--- src/rtl/datamem_arb_pkg.sv ---
// Shared types and constants for the data-memory arbiter and its read tracker.
package datamem_arb_pkg;

    typedef enum logic [1:0] {
        ARB   = 2'd0,
        LOCK  = 2'd1,
        FORCE = 2'd2
    } arb_state_e;

    typedef struct packed {
        logic vld;
        logic owner;
    } rd_tag_t;

    localparam logic REQ_CPU = 1'b0;
    localparam logic REQ_DMA = 1'b1;

endpackage

--- src/rtl/datamem_rd_tracker.sv ---
// Read-ownership pipe: one tag per issued BRAM access, aligned with the BRAM
// read latency so the tag at the pipe output matches mem_rdata.
module datamem_rd_tracker
    import datamem_arb_pkg::*;
#(
    parameter int RD_LATENCY = 1
) (
    input  logic clk,
    input  logic rst,
    input  logic push_vld,
    input  logic push_owner,
    output logic rsp_valid0,
    output logic rsp_valid1
);

    if (RD_LATENCY < 1 || RD_LATENCY > 4) begin : g_bad_latency
        $error("datamem_rd_tracker: RD_LATENCY must be in 1..4");
    end

    rd_tag_t [RD_LATENCY-1:0] pipe;
    rd_tag_t                  head;

    // Shift one tag per cycle; reset drops every in-flight read.
    always_ff @(posedge clk or posedge rst) begin
        if (rst) begin
            pipe <= '0;
        end else begin
            pipe[0] <= '{vld: push_vld, owner: push_vld & push_owner};
            for (int i = 1; i < RD_LATENCY; i++) begin
                pipe[i] <= pipe[i-1];
            end
        end
    end

    assign head       = pipe[RD_LATENCY-1];
    assign rsp_valid0 = head.vld && (head.owner == REQ_CPU);
    assign rsp_valid1 = head.vld && (head.owner == REQ_DMA);

endmodule

--- src/rtl/datamem_arbiter.sv ---
// Two-requester arbiter for the single-port data BRAM (m0 = CPU, m1 = DMA).
// Optional build macro DATAMEM_ARB_PERF_EN adds grant/conflict counters.
//
// state | meaning
// ARB   | per-cycle round robin; m0 wins the first conflict after reset
// LOCK  | m1 burst; m0 only gets cycles m1 leaves idle
// FORCE | one slot forced to m0 after LOCK_MAX m1 grants under lock
module datamem_arbiter
    import datamem_arb_pkg::*;
#(
    parameter  int DATAMEM_DEPTH = 8192,
    parameter  int RD_LATENCY    = 1,
    parameter  int LOCK_MAX      = 16,
    localparam int AW            = $clog2(DATAMEM_DEPTH)
) (
    input  logic          clk,
    input  logic          rst,
    input  logic          m0_cmd_valid,
    output logic          m0_cmd_ready,
    input  logic [AW-1:0] m0_cmd_addr,
    input  logic [31:0]   m0_cmd_wdata,
    input  logic [3:0]    m0_cmd_mask,
    input  logic          m0_cmd_wr,
    input  logic          m1_cmd_valid,
    output logic          m1_cmd_ready,
    input  logic [AW-1:0] m1_cmd_addr,
    input  logic [31:0]   m1_cmd_wdata,
    input  logic [3:0]    m1_cmd_mask,
    input  logic          m1_cmd_wr,
    input  logic          m1_lock,
    output logic [31:0]   m0_rsp_data,
    output logic          m0_rsp_valid,
    output logic [31:0]   m1_rsp_data,
    output logic          m1_rsp_valid,
    output logic          mem_en,
    output logic          mem_we,
    output logic [AW-1:0] mem_addr,
    output logic [31:0]   mem_wdata,
    output logic [3:0]    mem_mask,
    input  logic [31:0]   mem_rdata
`ifdef DATAMEM_ARB_PERF_EN
    ,
    input  logic          perf_clr,
    output logic [31:0]   perf_grant0,
    output logic [31:0]   perf_grant1,
    output logic [31:0]   perf_conflict
`endif
);

    localparam int             LCW         = $clog2(LOCK_MAX + 1);
    localparam logic [LCW-1:0] LOCK_MAX_C  = LCW'(LOCK_MAX);
    localparam logic [LCW-1:0] LOCK_MAX_M1 = LCW'(LOCK_MAX - 1);
    localparam logic [LCW-1:0] LOCK_ONE    = LCW'(1);

    arb_state_e     state, state_nxt;
    logic [LCW-1:0] lock_cnt, lock_cnt_nxt;
    logic           last_grant, last_grant_nxt;
    logic           grant0, grant1;
    logic           rsp_valid0, rsp_valid1;

    // Arbiter state, burst counter and round-robin pointer.
    always_ff @(posedge clk or posedge rst) begin
        if (rst) begin
            state      <= ARB;
            lock_cnt   <= '0;
            last_grant <= REQ_DMA;
        end else begin
            state      <= state_nxt;
            lock_cnt   <= lock_cnt_nxt;
            last_grant <= last_grant_nxt;
        end
    end

    // Grant decision and next state; grants are held off while reset is high
    // so every output reads 0 during reset.
    always_comb begin
        grant0         = 1'b0;
        grant1         = 1'b0;
        state_nxt      = state;
        lock_cnt_nxt   = lock_cnt;
        last_grant_nxt = last_grant;
        if (!rst) begin
            case (state)
                ARB: begin
                    if (m0_cmd_valid && m1_cmd_valid) begin
                        grant0 = (last_grant == REQ_DMA);
                        grant1 = (last_grant == REQ_CPU);
                    end else begin
                        grant0 = m0_cmd_valid;
                        grant1 = m1_cmd_valid;
                    end
                    if (grant1 && m1_lock) begin
                        state_nxt    = LOCK;
                        lock_cnt_nxt = LOCK_ONE;
                    end
                end
                LOCK: begin
                    grant1 = m1_cmd_valid;
                    grant0 = m0_cmd_valid && !m1_cmd_valid;
                    if (grant1 && lock_cnt < LOCK_MAX_C) begin
                        lock_cnt_nxt = lock_cnt + 1'b1;
                    end
                    // The grant that brings the count to LOCK_MAX is the last
                    // one m1 gets before a waiting m0 is served.
                    if (!m1_lock) begin
                        state_nxt = ARB;
                    end else if (grant1 && m0_cmd_valid && lock_cnt >= LOCK_MAX_M1) begin
                        state_nxt = FORCE;
                    end
                end
                FORCE: begin
                    grant0 = m0_cmd_valid;
                    grant1 = m1_cmd_valid && !m0_cmd_valid;
                    if (m1_lock) begin
                        state_nxt    = LOCK;
                        lock_cnt_nxt = LOCK_ONE;
                    end else begin
                        state_nxt = ARB;
                    end
                end
                default: state_nxt = ARB;
            endcase
            if (grant0 || grant1) begin
                last_grant_nxt = grant1;
            end
            if (state == LOCK && !m1_lock) begin
                last_grant_nxt = REQ_DMA;
            end
        end
    end

    // Steer the granted requester's command onto the BRAM port.
    always_comb begin
        mem_en    = grant0 | grant1;
        mem_we    = 1'b0;
        mem_addr  = '0;
        mem_wdata = '0;
        mem_mask  = '0;
        if (grant0) begin
            mem_we    = m0_cmd_wr;
            mem_addr  = m0_cmd_addr;
            mem_wdata = m0_cmd_wdata;
            mem_mask  = m0_cmd_mask;
        end else if (grant1) begin
            mem_we    = m1_cmd_wr;
            mem_addr  = m1_cmd_addr;
            mem_wdata = m1_cmd_wdata;
            mem_mask  = m1_cmd_mask;
        end
    end

    assign m0_cmd_ready = grant0;
    assign m1_cmd_ready = grant1;

    datamem_rd_tracker #(
        .RD_LATENCY (RD_LATENCY)
    ) u_rd_tracker (
        .clk        (clk),
        .rst        (rst),
        .push_vld   ((grant0 && !m0_cmd_wr) || (grant1 && !m1_cmd_wr)),
        .push_owner (grant1),
        .rsp_valid0 (rsp_valid0),
        .rsp_valid1 (rsp_valid1)
    );

    assign m0_rsp_valid = rsp_valid0;
    assign m1_rsp_valid = rsp_valid1;
    assign m0_rsp_data  = rsp_valid0 ? mem_rdata : 32'h0;
    assign m1_rsp_data  = rsp_valid1 ? mem_rdata : 32'h0;

`ifdef DATAMEM_ARB_PERF_EN
    // Saturating grant/conflict counters; perf_clr beats any increment.
    always_ff @(posedge clk or posedge rst) begin
        if (rst) begin
            perf_grant0   <= '0;
            perf_grant1   <= '0;
            perf_conflict <= '0;
        end else if (perf_clr) begin
            perf_grant0   <= '0;
            perf_grant1   <= '0;
            perf_conflict <= '0;
        end else begin
            if (grant0 && perf_grant0 != 32'hFFFF_FFFF) begin
                perf_grant0 <= perf_grant0 + 32'd1;
            end
            if (grant1 && perf_grant1 != 32'hFFFF_FFFF) begin
                perf_grant1 <= perf_grant1 + 32'd1;
            end
            if (m0_cmd_valid && m1_cmd_valid && perf_conflict != 32'hFFFF_FFFF) begin
                perf_conflict <= perf_conflict + 32'd1;
            end
        end
    end
`endif

endmodule

--- config.mk ---
export PLATFORM = asap7
export DESIGN_NAME = datamem_arbiter
export DESIGN_NICKNAME = d
export VERILOG_FILES = /design/src/rtl/datamem_arb_pkg.sv /design/src/rtl/datamem_rd_tracker.sv /design/src/rtl/datamem_arbiter.sv
export SDC_FILE = /design/constraint.sdc
export NUM_CORES = 1
export LEC_CHECK = 0
export BUFFER_PORTS_ARGS = -buffer_cell BUFx2_ASAP7_75t_R
export CAP_MARGIN = 30
export CORE_MARGIN = 1
export CORE_UTILIZATION = 34
export CORNER = BC
export CTS_CLUSTER_SIZE = 30
export DETAILED_ROUTE_END_ITERATION = 8
export GPL_TIMING_DRIVEN = 0
export PLACE_DENSITY = 0.82
export REMOVE_ABC_BUFFERS = 1
export SETUP_SLACK_MARGIN = 2.0
export SLEW_MARGIN = 25
export SYNTH_ARGS = -nofsm -noshare
export SYNTH_HDL_FRONTEND = slang
export SYNTH_SLANG_ARGS = --single-unit
--- constraint.sdc ---
# times in ps, capacitances in fF
create_clock -name clk -period 215 [get_ports clk]
set_clock_uncertainty 10 [all_clocks]
set_input_delay 32.25 -clock clk [delete_from_list [all_inputs] [get_ports clk]]
set_output_delay 32.25 -clock clk [all_outputs]
set_load 5 [all_outputs]
==> run_results.csv, run 1 <==
group,metric,value,unit
setup_path,critPathKind,"reg -> out",
hold_path,hp-class,"in -> async",
detailed_routing,drt_wl_total,1350,um
detailed_routing,ant_nets,0,
clock_network,clk_latency,30,ps
setup_path,worst-endpoint-required,173,ps
global_route,grt_pass1_wl,1890,um
sta,slew_viol_final,0,
sta,hold_viol,0,
setup_path,cp-startpoint,"state[1]",
die,coreArea,71.0,um2
synthesis,synthDistinctLibCells,31,
setup_path,slowest_delay,48,ps
die,rows,31,
die,die_area,111,um2
setup_path,arrival,204,ps
placed_design,post-place-ws,-97.5,ps
setup_path,rr_worst_depth,7,
final_layout,layout_common_cells,"200 x BUFx2, 52 x BUFx6f, 44 x AO22x2, 38 x AND2x2, 36 x AND3x1",
synthesis,synthCells,212,
status,failed_checks,"negative setup slack",
setup_path,cp.buffers_inverters,3,
power,vdd_drop_max,3650,uV
sta,tightest_slew,53.2,ps
synthesis,synth.avg_cell_area,0.116,um2
global_route,grt_overflow,0,
final_layout,final_common_cell,"BUFx2",
die,die_y,10.5,um
clock_network,cts_max_path_buffers,2,
detailed_routing,vias_per_cell,6.72,
setup_path,critPathMaxFanout,6,
synthesis,yosys-top-cells-area,"AO22x1 28%, DFFASRHQNx1 15%, AND2x2 13%",
detailed_routing,first_pass_iters,4,
setup_path,path_delay_family,"buffers and inverters",
clock_network,cts-root-buf,"BUFx2",
setup_path,critPathSlowestCell,"DFFASRHQNx1",
synthesis,yosys_warnings,1,
die,initial_core_util,34.7,%
setup_path,startpoint_type,"flop",
sta,setup_ws,-31.0,ps
sta,max-slew-margin-rel,83.4,%
die,pin_count,256,
synthesis,synth_top_area_share,27.7,%
global_route,grt_pass1_vias,3573,
clock_network,htreeDepth,1,
synthesis,ys_ff_latch,10,
run,cap_violations,0,
detailed_routing,drc,0,
power,power.leakage,36.8,nW
detailed_routing,route.vias.total,3731,
placed_design,dp_hpwl,906,um
setup_path,timing.reg2reg.setup_slack,22,ps
sta,fin_tns_setup,-1479,ps
synthesis,netlist_area,24.7,um2
sta,max_freq,4060,MHz
power,power_density,14800,mW/mm2
synthesis,ys_seq_area_share,15.4,%
detailed_routing,wl_per_cell,2.42,um
sta,setup_viol,52,
sta,period_minus_slack,246,ps
final_layout,drive_above_1_share,79.9,%
setup_path,rr_startpoint,"state[1]",
clock_network,cts.clk_slew.worst_paths,16,ps
final_layout,final_util,73.4,%
global_route,grt_max_degree,34,
final_layout,syn_to_final_growth,111,%
final_layout,n_fill_cell,359,
clock_network,cts_made_buffers,3,
final_layout,nNetsFinal,631,
die,die_x,10.5,um
setup_path,timing.rr.end,"lock_cnt[1]",
setup_path,crit_chain,"BUFx3, AOI22x1, OR3x2, INVx1, AO22x1, BUFx2",
sta,fin_crit_sh,114,%
detailed_routing,dr.first_iter.drc_count,177,
placed_design,io_buffers,255,
status,status,"finished, violations left",
power,total_power,771,uW
clock_network,clock-sinks,10,
setup_path,cp.depth,6,
synthesis,synth_largest_area_cell,"AO22x1",
setup_path,cp-end-kind,"output port",
final_layout,diodes,0,
sta,rsz0062_at_grt,"true",
clock_network,cts_tree,"done",
sta,whs,8.48,ps
setup_path,cp-endpoint,"mem_wdata[5]",
placed_design,gp_congestion,0.605,
global_route,grtUsageTotal,13.5,%
area by class of cell:
cell class / instances / area, um2 / area share (%)
timing repair buffer: 276 / 24.7 / 47.4
multi-input combinational: 170 / 19.3 / 37.2
sequential: 10 / 3.79 / 7.28
tap: 62 / 1.81 / 3.47
inverter: 16 / 0.904 / 1.74
timing repair inverter: 7 / 0.714 / 1.37
tie: 10 / 0.437 / 0.840
clock buffer: 4 / 0.394 / 0.756
per-stage QoR:
step | instance area (um2) | std cells
5_1_grt | 52.1 | 555
4_1_cts | 50.2 | 554
3_5_place_dp | 43.1 | 515
3_3_place_gp | 43.1 | 515
2_1_floorplan | 22.7 | 198
6_report | 52.1 | 555
timing repair:
action / 4_1_cts / 5_1_grt
resized for setup: 158 / 70
endpoints found under the setup margin: 121 / 70
hold buffers: 0 / 0
gates cloned: 14 / 1
pin swaps: 31 / 23
setup buffers: 21 / 0
worst register-to-register path, delay by kind of cell (launching register included):
kind | cells | stage delay (ps)
buf+inv | 4 | 58
flops | 1 | 48
compound gates | 2 | 40
simple gates | 1 | 32
state kept, by name, indices dropped and copies added (netlist names):
register           cells
state                  2
lock_cnt               5
u_rd_tracker.head      2
last_grant             1
report_power, final:
group	total, mW	internal (mW)	switching (mW)
combinational	0.596	0.297	0.299
clock	0.0650	0.0395	0.0255
sequential	0.110	0.0882	0.0214
cell usage after synthesis:
cell type and n:
OR4x1 3, OA211x2 5, INVx5 1, AO21x1 2, BUFx3 5, OA21x2 2, AO22x1 52, OAI22x1 1
AND2x2 38, DFFASRHQNx1 10, AO221x1 3, BUFx6f 2, AND3x1 36, OR2x2 1, BUFx4f 6, INVx2 1
OR3x1 3, AO211x2 1, AO31x2 2, INVx1 13, AND4x1 2, BUFx2 9, OA31x2 1, INVx3 1
AOI22x1 2, NAND2x1 4, BUFx12f 1, NOR2x1 2, AND5x1 1, TIEHIx1 1, OR5x1 1
kinds of logic (layout without fill, tap and decap cells):
group | Yosys count | count (layout) | synth area share, %
other | 1 | 10 | 0.177
flip-flops | 10 | 10 | 15.4
AO/OA/AOI/OAI | 71 | 78 | 38.9
buffers and inverters | 39 | 303 | 12.8
AND/OR/NAND/NOR | 91 | 92 | 32.8
routing by layer:
| layer | up-vias | routed length (um) | track usage (%) |
|---|---|---|---|
| M4 | 95 | 286 | 10.4 |
| M6 | 0 | 0 | 0 |
| M2 | 1863 | 392 | 25.2 |
| M5 | 0 | 83 | 4.05 |
| M7 | - | 0 | 0 |
| M3 | 408 | 582 | 26.4 |
| M1 | 1365 | - | - |
worst min path at each step:
stage / to / slack (ps)
3_5_place_dp: lock_cnt[3] / 31
4_1_cts: lock_cnt[1] / 9
6_report: lock_cnt[1] / 8
2_1_floorplan: last_grant / 18
5_1_grt: lock_cnt[1] / 8
3_3_place_gp: lock_cnt[3] / 30
Note: power is estimated with default switching activity, not from simulation.
==> inputs of run 2 (changes only) <==
--- a/config.mk
+++ b/config.mk
@@ -5,15 +5,16 @@
 export SDC_FILE = /design/constraint.sdc
 export NUM_CORES = 1
 export LEC_CHECK = 0
+export ABC_AREA = 1
 export BUFFER_PORTS_ARGS = -buffer_cell BUFx2_ASAP7_75t_R
 export CAP_MARGIN = 30
-export CORE_MARGIN = 1
-export CORE_UTILIZATION = 34
+export CORE_MARGIN = 0.5
+export CORE_UTILIZATION = 39
 export CORNER = BC
 export CTS_CLUSTER_SIZE = 30
 export DETAILED_ROUTE_END_ITERATION = 8
 export GPL_TIMING_DRIVEN = 0
-export PLACE_DENSITY = 0.82
+export PLACE_DENSITY = 0.84
 export REMOVE_ABC_BUFFERS = 1
 export SETUP_SLACK_MARGIN = 2.0
 export SLEW_MARGIN = 25
==> run 2 against run 1 <==
The flow still finishes with violations (negative setup slack). Sequential share of layout area decreased by 0.42 points. Routed wire length shrank 21%. Critical path depth grew 2. Area after synthesis increased by 31%. Synthesized cell count rose by 58%. Count of clock-buffer cells in the layout unchanged. Via count rose by 3.5%. Register-to-register slack got worse by 12 ps. Sequential power up 12%. Sequential cell count unchanged. Power up 74%. Core utilization is 4.6 points lower. Largest power group unchanged. Highest routed layer unchanged.
==> run_results.csv, run 2 <==
group,metric,value,unit
status,status,"finished, violations left",
status,failed_checks,"negative setup slack",
sta,max-slew-margin-rel,73.6,%
final_layout,syn_to_final_growth,71.2,%
global_route,grtUsagem4,6.50,%
global_route,grt_overflow,0,
detailed_routing,route.vias.total,3861,
global_route,grt_pass1_vias,3698,
setup_path,rr_startpoint,"state[0]",
setup_path,critPathMaxFanout,26,
clock_network,clk_latency,30,ps
die,die_y,10.1,um
sta,setup_ws,-57.7,ps
global_route,grt_max_degree,34,
synthesis,synth.avg_cell_area,0.0963,um2
clock_network,htreeDepth,1,
final_layout,final_common_cell,"BUFx2",
power,total_power,1.34,mW
setup_path,arrival,230,ps
final_layout,largest_register_ffs,5,
sta,slew_viol_final,0,
power,power_density,24300,mW/mm2
detailed_routing,vias_per_cell,5.74,
synthesis,yosys-top-cells-area,"OAI21x1 21%, NAND2x1 20%, AND2x2 12%",
final_layout,multi_input_area,23.8,um2
die,die_x,10.1,um
setup_path,cp-startpoint,"state[1]",
synthesis,netlist_area,32.3,um2
sta,hold_viol,0,
power,power.leakage,37.2,nW
sta,tightest_slew,84.4,ps
final_layout,n_fill_cell,430,
synthesis,asyncSetResetFlopFracSynth,100,%
detailed_routing,dr.first_iter.drc_count,113,
synthesis,synth.most_common_cell,"NAND2x1",
setup_path,critPathKind,"reg -> out",
clock_network,clock-sinks,10,
synthesis,ys_ff_latch,10,
synthesis,synth_largest_area_cell,"OAI21x1",
sta,rsz0062_at_grt,"true",
die,initial_core_util,40.2,%
power,vdd_drop_max,5770,uV
synthesis,synthCells,335,
clock_network,cts_max_path_buffers,2,
detailed_routing,first_pass_iters,4,
hold_path,hp-class,"in -> reg",
clock_network,cts_tree,"done",
synthesis,ys_seq_area_share,11.7,%
detailed_routing,drt_wl_total,1060,um
sta,fin_tns_setup,-2767,ps
detailed_routing,routed-wl-m4,192,um
setup_path,worst-endpoint-required,173,ps
detailed_routing,ant_nets,0,
global_route,m2_usage,21.7,%
synthesis,ys_top_cells_by_count,"74 x NAND2x1, 66 x INVx1, 59 x OAI21x1, 44 x AND2x2, 35 x AND3x1",
setup_path,startpoint_type,"flop",
final_layout,layout_common_cells,"237 x BUFx2, 72 x NAND2x1, 64 x INVx1, 59 x OAI21x1, 43 x AND2x2",
clock_network,cts-root-buf,"BUFx2",
final_layout,nNetsFinal,745,
synthesis,synthDistinctLibCells,22,
setup_path,cp-end-kind,"output port",
detailed_routing,drc,0,
final_layout,ff_latch_area,3.79,um2
synthesis,yosys_warnings,1,
detailed_routing,wl_m2,299,um
die,coreArea,80.4,um2
die,rows,33,
global_route,grtUsageTotal,11.7,%
hold_path,min_from,"m1_cmd_wr",
sta,max_freq,3670,MHz
clock_network,cts.clk_slew.worst_paths,16,ps
clock_network,cts_made_buffers,3,
global_route,grt-busiest-layer,"M3",
sta,fin_crit_sh,127,%
synthesis,synth_top_area_share,21.3,%
placed_design,io_buffers,255,
detailed_routing,route.m3.wl,511,um
detailed_routing,wl_per_cell,1.58,um
sta,period_minus_slack,273,ps
final_layout,drive_above_1_share,55.7,%
die,die_area,102,um2
sta,setup_viol,53,
synthesis,ys.flop_type,"DFFASRHQNx1",
global_route,grt_pass1_wl,1560,um
placed_design,dp_hpwl,835,um
die,pin_count,256,
global_route,gr-usage-m3,25.3,%
placed_design,gp_congestion,0.624,
final_layout,top_register,"lock_cnt",
final_layout,final_util,68.8,%
run,cap_violations,0,
final_layout,diodes,0,
-- run 2: cell types whose count changed after synthesis, moves of 6 or more --
cell	previous run	this run
BUFx6f	2	9
AND2x2	38	44
INVx1	13	66
BUFx4f	6	0
NAND2x1	4	74
AOI21x1	0	7
AO22x1	52	0
OAI21x1	0	59
-- run 2: cells by family after synthesis --
kind of cell,share of synthesized area [%]
and+or+nand+nor,44.6
AOI/OAI and AO/OA,25.6
xor gates and xnor gates,1.54
buffers and inverters,16.4
DFF,11.7
other,0.136
-- run 2: worst paths after layout --
path / endpoint / cells after the start / slack (ps)
min in group asynchronous: state[1] / 2 / 13
min reg2reg: last_grant / 3 / 50
max reg2reg: last_grant / 8 / 10
max: mem_wdata[20] / 8 / -58
min: u_rd_tracker.head[1] / 3 / 8
max in group asynchronous: last_grant / 2 / 141
-- run 2: layout make-up --
cell class                 count  share of cell area (%)
sequential                    10                    6.86
tie                           10                   0.792
timing repair buffer         270                    37.9
multi-input combinational    240                    43.1
clock buffer                   4                   0.713
timing repair inverter         5                    1.24
inverter                      68                    5.89
tap                           66                    3.48
-- run 2: critical path, cell delays in order, from the launching register on --
cell and delay [ps]:
DFFASRHQNx1 56, XOR2x1 26, AND2x2 19, OAI21x1 10, BUFx6f 20, INVx11 13
NAND2x1 16, OAI21x1 10, BUFx2 20
-- run 2: where the power goes --
| part | switching [mW] | total (mW) | leakage (nW) | internal, mW |
|---|---|---|---|---|
| Combinational | 0.718 | 1.15 | 35.8 | 0.437 |
| Clock | 0.0258 | 0.0653 | 0.283 | 0.0395 |
| Sequential | 0.0345 | 0.123 | 1.08 | 0.0887 |
| Total | 0.778 | 1.34 | 37.2 | 0.565 |
-- run 2: routing by layer --
layer  share of wire, %  vias up
M1                    -     1560
M2                   28     1870
M3                   48      346
M4                   18       85
M5                  5.4        0
M6                    0        0
M7                    0        -
-- run 2: repair_timing --
item,4_1_cts,5_1_grt
endpoints found under the setup margin,121,118
pin swaps,11,1
hold endpoints to repair,1,0
setup buffers,9,5
hold buffers,1,0
resized for setup,52,19
gates cloned,4,4
-- run 2: stage by stage --
| step | std cells | cell area (um2) | hold slack (ps) | worst slack (ps) |
|---|---|---|---|---|
| final | 673 | 55.2 | 8.39 | -57.7 |
| after global routing | 673 | 55.2 | 7.39 | -65.0 |
| after CTS | 664 | 53.8 | 8.51 | -52.1 |
| after floorplan | 325 | 30.4 | 17.6 | -76.3 |
| after detailed placement | 646 | 50.9 | 31.0 | -111 |
| after global placement | 646 | 50.9 | 30.7 | -108 |
==> inputs of run 3 (changes only) <==
--- a/config.mk
+++ b/config.mk
@@ -16,7 +16,6 @@
 export GPL_TIMING_DRIVEN = 0
 export PLACE_DENSITY = 0.84
 export REMOVE_ABC_BUFFERS = 1
-export SETUP_SLACK_MARGIN = 2.0
 export SLEW_MARGIN = 25
 export SYNTH_ARGS = -nofsm -noshare
 export SYNTH_HDL_FRONTEND = slang
==> run 3 against run 2 <==
The flow still finishes with violations (negative setup slack). Worst setup slack lost 0.88 ps. Worst hold slack gained 0.39 ps. Count of clock-buffer cells in the layout is the same. First-iteration DRC count shrank 30%. Largest cell class unchanged. Highest routed layer unchanged.
==> run_results.csv, run 3 (synthesis results as in run 2) <==
group,metric,value,unit
setup_path,startpoint_type,"flop",
setup_path,slowest_delay,56,ps
power,vdd_drop_max,5740,uV
detailed_routing,routed-wl-m4,190,um
final_layout,n_fill_cell,441,
final_layout,syn_to_final_growth,69.4,%
die,initial_core_util,40.2,%
sta,hold_viol,0,
setup_path,critPathMaxFanout,26,
setup_path,critPathSlowestCell,"DFFASRHQNx1",
status,status,"finished, violations left",
global_route,grt_overflow,0,
setup_path,crit_chain,"XOR2x1, AND2x2, OAI21x1, BUFx6f, INVx11, NAND2x1, OAI21x1, BUFx2",
clock_network,clk_latency,30,ps
detailed_routing,first_pass_iters,4,
global_route,grt_pass1_vias,3705,
detailed_routing,dr.first_iter.drc_count,79,
final_layout,diodes,0,
placed_design,post-place-ws,-111,ps
die,die_y,10.1,um
clock_network,clock-sinks,10,
global_route,grt_pass1_wl,1550,um
power,total_power,1.33,mW
detailed_routing,wl_per_cell,1.55,um
die,rows,33,
clock_network,cts.clk_slew.worst_paths,16,ps
setup_path,crit_path_frequent_cell,"OAI21x1",
die,die_area,102,um2
detailed_routing,drt_wl_total,1040,um
die,die_x,10.1,um
run,cap_violations,0,
sta,whs,8.78,ps
sta,fin_tns_setup,-2765,ps
final_layout,largest_register_ffs,5,
setup_path,arrival,231,ps
setup_path,worst-endpoint-required,173,ps
final_layout,drive_above_1_share,55.5,%
final_layout,multi_input_area,23.5,um2
setup_path,cp.buffers_inverters,3,
global_route,grtUsageTotal,11.7,%
sta,setup_viol,53,
clock_network,cts_made_buffers,3,
final_layout,final_common_cell,"BUFx2",
final_layout,top_register,"lock_cnt",
sta,rsz0062_at_grt,"true",
die,coreArea,80.4,um2
detailed_routing,route.vias.total,3785,
clock_network,cts_tree,"done",
die,pin_count,256,
power,power_density,24400,mW/mm2
setup_path,cp-end-kind,"output port",
sta,max_freq,3660,MHz
sta,max-slew-margin-rel,73.6,%
sta,slew_viol_final,0,
final_layout,ff_latch_area,3.79,um2
sta,period_minus_slack,274,ps
detailed_routing,vias_per_cell,5.65,
hold_path,hp-class,"in -> reg",
placed_design,io_buffers,255,
placed_design,dp_hpwl,835,um
final_layout,layout_common_cells,"238 x BUFx2, 72 x NAND2x1, 64 x INVx1, 59 x OAI21x1, 43 x AND2x2",
clock_network,htreeDepth,1,
final_layout,nNetsFinal,742,
clock_network,cts_max_path_buffers,2,
setup_path,critPathKind,"reg -> out",
sta,fin_crit_sh,127,%
sta,setup_ws,-58.5,ps
clock_network,cts-root-buf,"BUFx2",
final_layout,final_util,68.0,%
detailed_routing,wl_m2,297,um
detailed_routing,route.m3.wl,497,um
setup_path,path_delay_family,"flip-flops",
status,failed_checks,"negative setup slack",
detailed_routing,ant_nets,0,
detailed_routing,drc,0,
sta,tightest_slew,84.6,ps
power,power.leakage,36.6,nW
global_route,grt_max_degree,34,
placed_design,gp_congestion,0.624,
-- run 3: cell types whose count changed in the layout (fill, tap and decap cells not counted), sizes merged --
cell,before,now
BUF,274,273
NOR2,10,8
-- run 3: area by class of cell --
cell class              instances  share of cell area [%]
clock buffers                   4                   0.720
inverters                      68                    5.92
multi-input cells             238                    43.1
flip-flops and latches         10                    6.94
well taps                      66                    3.52
tie cells                      10                   0.800
repair buffers                269                    37.8
repair inverters                5                    1.25
-- run 3: through the flow --
step | cell area (um2) | std cells
final | 54.7 | 670
after CTS | 53.5 | 664
after global routing | 54.7 | 670
after detailed placement | 50.9 | 646
after floorplan | 30.4 | 325
after global placement | 50.9 | 646
-- run 3: worst min-delay path, cell delays in order --
cell	delay, ps
BUFx2	10
BUFx2	13
OAI21x1	6
-- run 3: path summary, 6_finish.rpt --
path | startpoint | end | slack (ps) | depth (start not counted)
worst max-delay path | state[1] | mem_wdata[20] | -59 | 8
worst min-delay path | m1_cmd_wr | u_rd_tracker.head[1] | 9 | 3
worst min register to register | last_grant | last_grant | 50 | 3
max in group asynchronous | rst | last_grant | 141 | 2
min in group asynchronous | rst | state[1] | 14 | 2
worst max register to register | state[0] | last_grant | 10 | 8
-- run 3: power breakdown --
group	internal [mW]	switching [mW]	total, mW	leakage, nW
Combinational	0.435	0.711	1.15	35.3
Clock	0.0394	0.0253	0.0647	0.283
Sequential	0.0887	0.0339	0.123	1.08
-- run 3: what timing repair did --
item	CTS	global route
setup buffers	9	4
pin swaps	11	1
endpoints found under the hold margin	1	0
gates cloned	4	2
gates resized for setup	43	16
hold buffers	1	0
endpoints found under the setup margin	120	115
-- run 3: layer usage --
| layer | share of wire, % | up-vias | GRT usage [%] |
|---|---|---|---|
| M3 | 48 | 349 | 25.4 |
| M1 | - | 1552 | - |
| M7 | 0 | - | 0 |
| M4 | 18 | 83 | 6.59 |
| M5 | 5.5 | 0 | 3.04 |
| M6 | 0 | 0 | 0 |
| M2 | 29 | 1801 | 21.5 |
